<file path="src/rtl/srl_pkg.sv">
// Shared constants and types for the shift-register FIFO.
// WIDTH is a module parameter. Depth and count width are fixed here.
package srl_pkg;

  localparam int unsigned DEPTH  = 32;
  localparam int unsigned CNT_W  = 6;
  localparam int unsigned ADDR_W = 5;

  typedef logic [CNT_W-1:0]  cnt_t;
  typedef logic [ADDR_W-1:0] addr_t;

  localparam cnt_t CNT_FULL = cnt_t'(DEPTH);

  // The oldest word sits at index cnt-1. Wrapping at cnt=32 gives address 31.
  function automatic addr_t oldest_addr(input cnt_t cnt);
    return addr_t'(cnt[ADDR_W-1:0] - addr_t'(1));
  endfunction

endpackage

</file>
<file path="src/rtl/srl_fifo32_srlc32e.sv">
// Behavioural model of a 32-bit addressable shift register with clock enable (SRLC32E).
// The contents have no reset.
module SRLC32E (
  input  logic       CLK,
  input  logic       CE,
  input  logic [4:0] A,
  input  logic       D,
  output logic       Q,
  output logic       Q31
);

  logic [31:0] sr_q;

  always_ff @(posedge CLK) begin
    if (CE) sr_q <= {sr_q[30:0], D};
  end

  assign Q   = sr_q[A];
  assign Q31 = sr_q[31];

endmodule

</file>
<file path="src/rtl/srl_fifo32.sv">
// 32-deep FIFO built from per-bit addressable shift registers, followed by one output register.
// LEVEL counts the words in the shift array plus the word in the output register.
module srl_fifo32
  import srl_pkg::*;
#(
  parameter int unsigned      WIDTH     = 8,
  parameter logic [WIDTH-1:0] INIT_DATA = '0
) (
  input  logic             CLK,
  input  logic             RST,
  input  logic             S_VALID,
  output logic             S_READY,
  input  logic [WIDTH-1:0] S_DATA,
  output logic             M_VALID,
  input  logic             M_READY,
  output logic [WIDTH-1:0] M_DATA,
  output logic [5:0]       LEVEL
);

  cnt_t             cnt_q, cnt_d;
  logic             m_valid_q, m_valid_d;
  logic [WIDTH-1:0] m_data_q, m_data_d;

  logic             push, pop;
  addr_t            rd_addr;
  logic [WIDTH-1:0] rd_data;
  logic [WIDTH-1:0] srl_q31_unused;

  assign S_READY = (cnt_q != CNT_FULL) && !RST;
  assign push    = S_VALID && S_READY;
  assign pop     = (cnt_q != '0) && (!m_valid_q || M_READY);
  assign rd_addr = oldest_addr(cnt_q);

  for (genvar b = 0; b < WIDTH; b++) begin : g_srl
    SRLC32E u_srl (
      .CLK (CLK),
      .CE  (push),
      .A   (rd_addr),
      .D   (S_DATA[b]),
      .Q   (rd_data[b]),
      .Q31 (srl_q31_unused[b])
    );
  end

  // rd_data is read before the shift on this edge, so a simultaneous push cannot disturb it.
  always_comb begin
    cnt_d     = cnt_q + cnt_t'(push) - cnt_t'(pop);
    m_valid_d = m_valid_q;
    m_data_d  = m_data_q;
    if (pop) begin
      m_valid_d = 1'b1;
      m_data_d  = rd_data;
    end else if (M_READY) begin
      m_valid_d = 1'b0;
    end
  end

  always_ff @(posedge CLK) begin
    if (RST) begin
      cnt_q     <= '0;
      m_valid_q <= 1'b0;
      m_data_q  <= INIT_DATA;
    end else begin
      cnt_q     <= cnt_d;
      m_valid_q <= m_valid_d;
      m_data_q  <= m_data_d;
    end
  end

  assign M_VALID = m_valid_q;
  assign M_DATA  = m_data_q;
  assign LEVEL   = cnt_q + cnt_t'(m_valid_q);

endmodule

</file>
<file path="config.mk">
export PLATFORM = ihp-sg13g2
export DESIGN_NAME = srl_fifo32
export DESIGN_NICKNAME = d
export VERILOG_FILES = /design/src/rtl/srl_pkg.sv /design/src/rtl/srl_fifo32_srlc32e.sv /design/src/rtl/srl_fifo32.sv
export SDC_FILE = /design/constraint.sdc
export NUM_CORES = 1
export LEC_CHECK = 0
export BUFFER_PORTS_ARGS = -buffer_cell sg13g2_buf_2
export CAP_MARGIN = 20
export CORE_MARGIN = 22
export CORE_UTILIZATION = 40
export CTS_CLUSTER_DIAMETER = 100
export DETAILED_ROUTE_END_ITERATION = 6
export PLACE_DENSITY = 0.57
export SYNTH_ARGS = -nofsm -noshare
export SYNTH_HDL_FRONTEND = slang
export SYNTH_SLANG_ARGS = --single-unit
export TNS_END_PERCENT = 20
</file>
<file path="constraint.sdc">
create_clock -name CLK -period 1.9 [get_ports CLK]
set_clock_uncertainty 0.1 [all_clocks]
set_input_delay 0.38 -clock CLK [delete_from_list [all_inputs] [get_ports CLK]]
set_output_delay 0.38 -clock CLK [all_outputs]
set_load 0.02 [all_outputs]
</file>
# --- Word level (Yosys, flattened, before mapping) ---
# Index checks and enable logic that the tools add are counted.
totals:
  reg_bits: 271
  input_bits: 12
  out_inout_bits: 16
classes:
  n_addsub: 4
  order_cmp: 1
  n_eq_ne: 1
  muxes: 18
  n_reduce_logical: 8
ops:
  columns: ["op", "count"]
  rows:
  - ["binary-select mux 1 bit (select 5 bit)", 8]
  - ["adder 6 x 1 -> 6 bit", 2]
  - ["two-way mux 1 bit", 10]
  - ["< comparator 5 x 6 -> 1 bit, second input constant", 1]
  - ["!= test 6 bit, second input constant", 1]
  - ["nonzero test 6 bit", 1]
  - ["subtractor 6 x 1 -> 6 bit", 1]
  - ["subtractor 5 x 1 -> 5 bit, second input constant", 1]
  - ["logical AND 1 bit", 3]
  - ["zero test 1 bit", 2]
  - ["nonzero test 2 bit", 1]
  - ["logical OR 1 bit", 1]

# --- Logic depth before layout (Yosys ltp) ---
# Gate-level depths: netlist of the first run.
logic_depth:
  word_depth: 5
  ltp_mapped: 10

# --- Modules after synthesis ---
# Synthesis of the first run repeated with hierarchy kept, for this count alone.
unflattened:
  cells_unflattened: 1041
  area_unflattened_um2: 24517.9
modules_own_cells:
  columns: ["module", "n_inst", "cells_per_inst", "area_each_um2", "seq_area_each_um2"]
  rows:
  - ["SRLC32E", 8, 116, 2845.0, 1567.6]
  - ["srl_fifo32", 1, 113, 1758.1, 734.8]

# --- Least setup slack after synthesis of the first run ---
# Ideal clock, no wire load.
synth_timing:
  path_kind: "register -> output"
  from: "register cnt_q[0]"
  to: "output LEVEL[5]"
  arrival_time_ns: 1.232
  t_required_ns: 1.420
  path_slack_ns: 0.188
  path_stages_with_launch: 9
  path_buffers: 5
  path_cell_list: "dfrbpq_1 > buf_8 > buf_4 > buf_2 > buf_1 > and2_1 > buf_1 > nand4_1 > xnor2_1"
synth_between:
  elab_chain_cells: 1
synth_lines:
  columns: ["item", "line_no", "text"]
  rows:
  - ["from (decl)", "srl_fifo32.sv:20", "cnt_t cnt_q, cnt_d;"]
  - ["from (signal assigned)", "srl_fifo32.sv:64", "cnt_q <= cnt_d;"]
  - ["adder 6 x 1 -> 6 bit", "srl_fifo32.sv:72", "assign LEVEL = cnt_q + cnt_t'(m_valid_q);"]
  - ["to (decl)", "srl_fifo32.sv:17", "output logic [5:0] LEVEL"]
# No other way between the ends.

# --- Final worst setup path of the first run ---
layout_timing:
  from: "register cnt_q[2]"
  to: "output LEVEL[5]"
# Same word-level chain as after synthesis.

==> impl_metrics.env, run 1 <==
export IMPL_antenna_cells=0
export IMPL_wl_per_cell_um=28.6
export IMPL_netlist_instances=920
export IMPL_finalHoldViolations=0
export IMPL_fp_dieH_um=285
export IMPL_via_count=7624
export IMPL_root_buffer="buf_8"
export IMPL_floorplan_initialDensity=0.406
export IMPL_slew_headroom=0.852
export IMPL_first_pass_iters=4
export IMPL_rows=63
export IMPL_fanout_violations=0
export IMPL_dp_hpwl_um=28000
export IMPL_total_power_mw=21.4
export IMPL_r2r_cells=7
export IMPL_worstSetupPathType="reg -> out"
export IMPL_yosysUniqueCellTypes=33
export IMPL_syn_to_final_growth_pct=20.0
export IMPL_ys_ff_latch=271
export IMPL_final_cells=1320
export IMPL_die_x_um=285
export IMPL_leakage_nw=2020
export IMPL_nFillCells=3164
export IMPL_arrival_ns=1.30
export IMPL_reg2reg_slack_ns=0.14
export IMPL_wl_um=37700
export IMPL_grt_max_degree=9
export IMPL_ys_seq_area_frac=0.570
export IMPL_setup_tns_ns=0
export IMPL_groute_usage_overall=0.0620
export IMPL_vias_per_cell=5.78
export IMPL_cts_buffers_inserted=43
export IMPL_syn_avg_cell_area_um2=25.3
export IMPL_hold_class="in -> reg"
export IMPL_detail_route_iter0_violations=266
export IMPL_endpoint="LEVEL[5]"
export IMPL_io_pin_count=28
export IMPL_core_area_mm2=0.0574
export IMPL_wl_metal3_um=17900
export IMPL_die_area_mm2=0.0814
export IMPL_netlist_area_mm2=0.0233
export IMPL_io_buffers=27
export IMPL_htree_levels=3
export IMPL_hold_slack_ns=0.159
export IMPL_cts_hold_buffers=0
export IMPL_final_cell_mix="271 x tiehi, 271 x mux2_1, 269 x dfrbpq_1"
export IMPL_synth_ff_type="dfrbpq_1"
export IMPL_grt_pass1_vias=8393
export IMPL_setup_viol=0
export IMPL_layout_nets=1327
export IMPL_clk_pin_slew_ns=0.03
export IMPL_rsz0062_at_grt="true"
export IMPL_regToRegStartpoint="cnt_q[0]"
export IMPL_drcViolationCount=0
export IMPL_required_ns=1.42
export IMPL_clock_path_buffers=3
export IMPL_wl_metal4_um=725
export IMPL_pre_cts_ws_ns=0.164
export IMPL_synth_warning_count=1
export IMPL_final_area_mm2=0.0280
export IMPL_globalplace_congestion=0.465
export IMPL_ant_nets=0
export IMPL_power_density_mw_per_mm2=766
export IMPL_clkSinkCount=271
export IMPL_min_period_ns=1.78
export IMPL_placed_area_mm2=0.0259
export IMPL_cts_tree="built"
export IMPL_wl_metal2_um=19000
export IMPL_slew_violations=0
export IMPL_crit_fanout=6
export IMPL_layout_setup_ws_ns=0.117
export IMPL_top_layer="Metal5"
export IMPL_vdd_drop_max_mv=5.99
export IMPL_grt_pass1_wl_um=59000
export IMPL_n_tap_cell=0
export IMPL_antenna_found_initial=0
export IMPL_overflow=0
export IMPL_worst_setup_path_start_kind="flop"
export IMPL_fin_util=0.487
export IMPL_max_freq_mhz=561
export IMPL_worst_pin_slew_ns=0.372
export IMPL_min_period_over_period=0.938
export IMPL_dp_cells=1267
export IMPL_clk_latency_ns=0.31
export IMPL_crit_path_start="cnt_q[2]"
export IMPL_end_kind="output port"
export IMPL_outcome="finished, final reports clean"
export IMPL_drive_gt1_frac=0.102
export IMPL_maxCapViolCount=0
export IMPL_reg2reg_to="M_DATA[0]"
[routing by layer]
layer	vias to the layer above	GRT usage
Metal5	-	0
Metal4	3	0.00133
Metal3	76	0.108
Metal2	3382	0.143
Metal1	4163	-
[power by group]
part	switching (mW)	internal [mW]	total (mW)
combinational	2.50	3.13	5.63
sequential	0.792	9.87	10.7
clock	1.71	3.39	5.11
[cells in the mapped netlist, drive strengths merged, types with 11 or more instances]
cell type	n	share of area
buf	74	0.034
mux2	271	0.21
nor2	28	0.0087
nor3	11	0.0049
a21oi	22	0.0086
a22oi	15	0.0070
dfrbpq	271	0.57
nand2b	11	0.0043
mux4	49	0.080
nand2	25	0.0078
nor2b	12	0.0047
inv	16	0.0037
xnor2	15	0.0093
o21ai	42	0.016
[area by class of cell]
type                            count  area [um^2]  share of cell area
Sequential cell                   271        13300               0.475
Multi-Input combinational cell    558         9140               0.327
Clock buffer                       49         2030              0.0725
Tie cell                          271         1970              0.0704
Timing Repair Buffer              154         1450              0.0519
Inverter                           16         87.1             0.00312
Clock inverter                      1         5.44            0.000195
[worst min path at each step]
stage	from	to	slack [ns]	depth (start not counted)
2_1_floorplan	g_srl[0].u_srl.sr_q[27]	g_srl[0].u_srl.sr_q[28]	0.16	2
3_3_place_gp	g_srl[0].u_srl.sr_q[27]	g_srl[0].u_srl.sr_q[28]	0.18	2
3_5_place_dp	g_srl[0].u_srl.sr_q[27]	g_srl[0].u_srl.sr_q[28]	0.18	2
4_1_cts	S_DATA[1]	g_srl[1].u_srl.sr_q[0]	0.13	2
5_1_grt	S_DATA[3]	g_srl[3].u_srl.sr_q[0]	0.11	2
6_report	S_DATA[1]	g_srl[1].u_srl.sr_q[0]	0.16	2
[worst max-delay path, cell delays in order (launching register included)]
cell	delay (ns)
dfrbpq_1	0.23
and2_1	0.12
and2_1	0.15
nand4_1	0.17
xnor2_1	0.17
buf_2	0.14
[timing repair]
action                     in CTS  in global routing
pin swaps                       0                  2
resized for setup               1                  6
setup endpoints to repair       1                  3
setup buffers                   0                  3
[flip-flops by register name, indices dropped and copies added, names as in the netlist]
name              flops
M_DATA                8
cnt_q                 6
M_VALID               1
g_srl.u_srl.sr_q    256
[kinds of logic after synthesis]
family,after synthesis,synth area share
mux,320,0.291
xor+xnor,18,0.0112
compound gates,96,0.0419
other cells,1,0.000312
simple gates,124,0.0480
flops,271,0.570
buf+inv,90,0.0373
Note: power is estimated with default switching activity, not from simulation.
==> run 2: changes to the inputs <==
==> constraint.sdc (replaced) <==
create_clock -name CLK -period 1.9 [get_ports CLK]
set_clock_uncertainty 0.1 [all_clocks]
set_input_delay 0.285 -clock CLK [delete_from_list [all_inputs] [get_ports CLK]]
set_output_delay 0.285 -clock CLK [all_outputs]
set_load 0.02 [all_outputs]
==> run 2 against run 1 <==
Flip-flop and latch count stayed put. Final cell count is 0.53% lower. Critical path depth stayed put. Maximum frequency is 0.46% higher. Clock power hardly changed. First-iteration DRC count is 9.4% higher. Combinational power hardly changed. Core utilization is 0.30 points lower. Sequential power hardly changed. Via count is 1.0% lower. Cell area is 0.62% lower.
==> impl_metrics.env, run 2 (synthesized netlist as in run 1, its figures left out) <==
export IMPL_detail_route_iter0_violations=291
export IMPL_worstSetupPathType="reg -> out"
export IMPL_p_clk_frac=0.240
export IMPL_slowest_stage="dfrbpq_1"
export IMPL_drcViolationCount=0
export IMPL_antenna_cells=0
export IMPL_syn_to_final_growth_pct=19.3
export IMPL_maxCapViolCount=0
export IMPL_grt_pass1_wl_um=58700
export IMPL_reg2reg_to="M_DATA[4]"
export IMPL_layout_nets=1320
export IMPL_floorplan_initialDensity=0.406
export IMPL_clkSinkCount=271
export IMPL_dp_hpwl_um=27700
export IMPL_swShare=0.236
export IMPL_clock_path_buffers=3
export IMPL_final_cell_mix="271 x dfrbpq_1, 271 x tiehi, 271 x mux2_1"
export IMPL_max_freq_mhz=564
export IMPL_grt_most_used_layer="Metal2"
export IMPL_vias_per_cell=5.75
export IMPL_min_period_ns=1.77
export IMPL_power_density_mw_per_mm2=769
export IMPL_reg2reg_slack_ns=0.14
export IMPL_globalplace_congestion=0.465
export IMPL_multi_input_area_mm2=0.00915
export IMPL_hold_class="in -> reg"
export IMPL_overflow=0
export IMPL_metal2_usage=0.143
export IMPL_rows=63
export IMPL_layout_setup_ws_ns=0.125
export IMPL_path_cells="buf_2 > and2_1 > nand4_1 > xnor2_1 > buf_2"
export IMPL_antenna_found_initial=0
export IMPL_n_tap_cell=0
export IMPL_grt_pass1_vias=8445
export IMPL_hold_slack_ns=0.0656
export IMPL_use_metal3=0.106
export IMPL_comb_power_share=0.262
export IMPL_pre_cts_ws_ns=0.0660
export IMPL_grt_max_degree=9
export IMPL_crit_fanout=8
export IMPL_cts_tree="built"
export IMPL_clk_pin_slew_ns=0.03
export IMPL_io_buffers=27
export IMPL_vdd_drop_max_mv=7.53
export IMPL_groute_usage_overall=0.0615
export IMPL_cts_buffers_inserted=43
export IMPL_p_int_mw=16.3
export IMPL_regToRegStartpoint="cnt_q[0]"
export IMPL_required_ns=1.51
export IMPL_worst_setup_path_start_kind="flop"
export IMPL_crit_path_start="cnt_q[0]"
export IMPL_first_pass_iters=4
export IMPL_min_period_over_period=0.934
export IMPL_use_metal4=0.000479
export IMPL_nFillCells=3150
export IMPL_via_count=7546
export IMPL_core_area_mm2=0.0574
export IMPL_fanout_violations=0
export IMPL_largest_register="g_srl.u_srl.sr_q"
export IMPL_arrival_ns=1.39
export IMPL_leakage_nw=2030
export IMPL_ant_nets=0
export IMPL_root_buffer="buf_8"
export IMPL_setup_viol=0
export IMPL_wl_per_cell_um=28.5
export IMPL_rsz0062_at_grt="true"
export IMPL_switching_power_mw=5.04
export IMPL_die_x_um=285
export IMPL_drive_gt1_frac=0.0944
export IMPL_end_kind="output port"
export IMPL_r2r_cells=9
export IMPL_cpPeakStageDelay_ns=0.24
export IMPL_regArea_mm2=0.0133
export IMPL_io_pin_count=28
export IMPL_crit_top_cell="buf_2"
export IMPL_fin_util=0.484
export IMPL_finalHoldViolations=0
export IMPL_slew_headroom=0.853
export IMPL_seqPwrFrac=0.498
export IMPL_worst_pin_slew_ns=0.369
export IMPL_wl_um=37400
export IMPL_fp_dieH_um=285
export IMPL_die_area_mm2=0.0814
export IMPL_slew_violations=0
export IMPL_htree_levels=3
export IMPL_largest_reg_flops=256
export IMPL_endpoint="LEVEL[5]"
export IMPL_clk_latency_ns=0.31
export IMPL_outcome="finished, final reports clean"
-- run 2: changes by cell type in the layout (fill, tap and decap cells not counted), moves of 2 or more --
cell,delta
buf_2,-5
dfrbpq_2,-2
buf_1,+5
nor2_2,+2
dfrbpq_1,+2
buf_8,-8
nor2_1,-2
-- run 2: layout make-up --
class | instances | share of cell area
flip-flops and latches | 271 | 0.478
repair buffers | 147 | 0.0457
inverters | 16 | 0.00320
clock inverters | 1 | 0.000196
multi-input cells | 558 | 0.329
tie cells | 271 | 0.0708
clock buffers | 49 | 0.0729
-- run 2: through the flow --
stage / power (mW) / TNS (ns) / std cells / cell area [um^2]
global route: 22.3 / -0.0103 / 1313 / 27800
CTS: 21.5 / 0 / 1312 / 27800
finish: 21.4 / 0 / 1313 / 27800
detailed placement: 16.3 / 0 / 1262 / 25700
global placement: 16.3 / 0 / 1262 / 25700
floorplan: 14.8 / 0 / 1190 / 25300
-- run 2: worst max-delay path: cells and delay by family (launching register included) --
kind	cells	cell delay, ns
buffers and inverters	2	0.33
xor gates and xnor gates	1	0.17
and+or+nand+nor	2	0.34
DFF	1	0.24
-- run 2: what timing repair did --
action,4_1_cts,5_1_grt
hold buffers,0,0
endpoints found under the hold margin,0,0
setup buffers,0,1
setup endpoints to repair,1,25
pin swaps,0,2
gates resized for setup,1,8
-- run 2: worst min path at each step --
stage | end | start | slack [ns] | depth (start not counted)
after floorplan | g_srl[0].u_srl.sr_q[28] | g_srl[0].u_srl.sr_q[27] | 0.16 | 2
after global placement | g_srl[0].u_srl.sr_q[28] | g_srl[0].u_srl.sr_q[27] | 0.17 | 2
after detailed placement | g_srl[0].u_srl.sr_q[25] | g_srl[0].u_srl.sr_q[25] | 0.19 | 2
after CTS | g_srl[2].u_srl.sr_q[0] | S_DATA[2] | 0.03 | 2
after global routing | g_srl[2].u_srl.sr_q[0] | S_DATA[2] | 0.02 | 2
final | g_srl[2].u_srl.sr_q[0] | S_DATA[2] | 0.07 | 2
-- run 2: metal layers --
metal	part of all wire	routed length, um
Metal2	0.51	19200
Metal3	0.47	17700
Metal4	0.013	494
Metal5	0.00048	18
-- run 2: power by group through the flow --
stage               combinational, mW  clock, mW  sequential [mW]
floorplan                        4.37          0             10.4
global placement                 5.57          0             10.7
detailed placement               5.60          0             10.7
CTS                              5.63       5.21             10.7
global route                     6.11       5.42             10.8
finish                           5.61       5.13             10.6
==> run 3: changes to the inputs <==
==> constraint.sdc (replaced) <==
create_clock -name CLK -period 1.9 [get_ports CLK]
set_clock_uncertainty 0.1 [all_clocks]
set_input_delay 0.285 -clock CLK [delete_from_list [all_inputs] [get_ports CLK]]
set_output_delay 0.285 -clock CLK [all_outputs]
set_load 0.01 [all_outputs]
==> run 3 against run 2 <==
Routed wire length grew 0.20%. Worst setup slack gained 0.0062 ns. Clock power shrank 0.8%. Hold slack gained 0.0018 ns. Global-route usage is essentially flat. Via count is essentially flat. First-iteration DRC count grew 1.4%. Cell area is essentially flat. Maximum frequency grew 0.35%. Critical path type unchanged. Highest routed layer is now Metal4.
==> impl_metrics.env, run 3 (synthesized netlist as in run 1, its figures left out) <==
export IMPL_outcome="finished, final reports clean"
export IMPL_comb_power_share=0.258
export IMPL_cts_buffers_inserted=43
export IMPL_arrival_ns=1.38
export IMPL_root_buffer="buf_8"
export IMPL_path_cells="buf_2 > and2_1 > and2_1 > nand4_1 > xnor2_1 > buf_2"
export IMPL_grt_max_degree=9
export IMPL_drcViolationCount=0
export IMPL_crit_buf_inv=2
export IMPL_setup_viol=0
export IMPL_slew_violations=0
export IMPL_worst_pin_slew_ns=0.369
export IMPL_rsz0062_at_grt="true"
export IMPL_min_period_over_period=0.931
export IMPL_clkSinkCount=271
export IMPL_finalHoldViolations=0
export IMPL_placed_area_mm2=0.0257
export IMPL_core_area_mm2=0.0574
export IMPL_fanout_violations=0
export IMPL_io_pin_count=28
export IMPL_clock_path_buffers=3
export IMPL_pre_cts_ws_ns=0.0993
export IMPL_wl_metal3_um=18100
export IMPL_cpPeakStageDelay_ns=0.22
export IMPL_via_count=7545
export IMPL_leakage_nw=2020
export IMPL_final_cell_mix="271 x dfrbpq_1, 271 x tiehi, 271 x mux2_1"
export IMPL_fp_dieH_um=285
export IMPL_grt_pass1_vias=8570
export IMPL_layout_setup_ws_ns=0.132
export IMPL_wl_metal2_um=19100
export IMPL_largest_register="g_srl.u_srl.sr_q"
export IMPL_hold_class="in -> reg"
export IMPL_rows=63
export IMPL_detail_route_iter0_violations=295
export IMPL_final_area_mm2=0.0278
export IMPL_n_tap_cell=0
export IMPL_grt_pass1_wl_um=59200
export IMPL_swShare=0.232
export IMPL_p_clk_frac=0.240
export IMPL_wl_metal4_um=331
export IMPL_p_int_mw=16.3
export IMPL_floorplan_initialDensity=0.406
export IMPL_die_x_um=285
export IMPL_min_period_ns=1.77
export IMPL_required_ns=1.51
export IMPL_slowest_stage="dfrbpq_1"
export IMPL_wl_per_cell_um=28.6
export IMPL_worst_setup_path_start_kind="flop"
export IMPL_die_area_mm2=0.0814
export IMPL_slew_headroom=0.853
export IMPL_drive_gt1_frac=0.0853
export IMPL_fin_util=0.484
export IMPL_crit_family="simple AND/OR/NAND/NOR gates"
export IMPL_crit_path_start="cnt_q[2]"
export IMPL_antenna_found_initial=0
export IMPL_worstSetupPathType="reg -> out"
export IMPL_overflow=0
export IMPL_ant_nets=0
export IMPL_layout_nets=1320
export IMPL_regToRegStartpoint="cnt_q[3]"
export IMPL_nFillCells=3182
export IMPL_seqPwrFrac=0.502
export IMPL_largest_reg_flops=256
export IMPL_cts_tree="built"
export IMPL_syn_to_final_growth_pct=19.2
export IMPL_crit_fanout=7
export IMPL_dp_hpwl_um=27900
export IMPL_vdd_drop_max_mv=16.9
export IMPL_maxCapViolCount=0
export IMPL_clk_pin_slew_ns=0.03
export IMPL_setup_tns_ns=0
export IMPL_htree_levels=3
export IMPL_min_from="S_DATA[1]"
export IMPL_vias_per_cell=5.75
export IMPL_wl_um=37500
export IMPL_end_kind="output port"
export IMPL_switching_power_mw=4.93
export IMPL_clk_latency_ns=0.31
export IMPL_antenna_cells=0
export IMPL_first_pass_iters=4
export IMPL_groute_usage_overall=0.0619
export IMPL_globalplace_congestion=0.464
export IMPL_max_freq_mhz=565
export IMPL_top_layer="Metal4"
export IMPL_io_buffers=27
export IMPL_power_density_mw_per_mm2=765
run 3: cell count changes in the layout (fill, tap and decap cells not counted), moves of 2 or more:
cell	before	now
buf_2	57	48
buf_1	79	87
nor2_1	26	28
nor2_2	2	0
run 3: power groups by stage:
stage          Clock (mW)  Combinational (mW)  Sequential [mW]
6_report             5.09                5.48             10.7
3_3_place_gp            0                5.48             10.8
3_5_place_dp            0                5.50             10.8
4_1_cts              5.18                5.53             10.7
5_1_grt              5.38                5.97             10.8
2_1_floorplan           0                4.34             10.4
run 3: final timing paths:
kind	to	slack, ns	cells past startpoint
hold reg to reg	g_srl[0].u_srl.sr_q[28]	0.18	2
hold / removal	g_srl[1].u_srl.sr_q[0]	0.07	2
setup / recovery	LEVEL[5]	0.13	6
setup reg to reg	cnt_q[3]	0.16	8
run 3: through the flow:
step,total power [mW],instances,hold slack (ns)
6_report,21.2,1313,0.0675
5_1_grt,22.2,1313,0.0287
4_1_cts,21.4,1313,0.0361
3_5_place_dp,16.3,1263,0.177
3_3_place_gp,16.2,1263,0.170
2_1_floorplan,14.7,1190,0.163
run 3: cell type report:
cell class                 count  area (um^2)  share of cell area
tie                          271         1970              0.0708
multi-input combinational    558         9140               0.329
sequential                   271        13300               0.478
timing repair buffer         147         1270              0.0457
clock buffer                  49         2030              0.0730
clock inverter                 1         5.44            0.000196
inverter                      16         87.1             0.00314
run 3: repair_timing:
action / 4_1_cts / 5_1_grt
setup endpoints to repair: 1 / 6
hold buffers: 0 / 0
setup buffers: 0 / 0
endpoints found under the hold margin: 0 / 0
gates resized for setup: 3 / 6
run 3: metal layers:
| layer | track usage | vias up |
|---|---|---|
| Metal4 | 0.000905 | 0 |
| Metal1 | - | 4134 |
| Metal3 | 0.109 | 48 |
| Metal5 | 0 | - |
| Metal2 | 0.141 | 3363 |
run 3: worst reg2reg max path, stage by stage (launching register included):
cell and delay, ns:
dfrbpq_1 0.19, buf_1 0.17, buf_1 0.19, nor3_1 0.22, a21o_1 0.30, and3_1 0.19
a22oi_1 0.10, xnor2_1 0.12, nor2_1 0.05
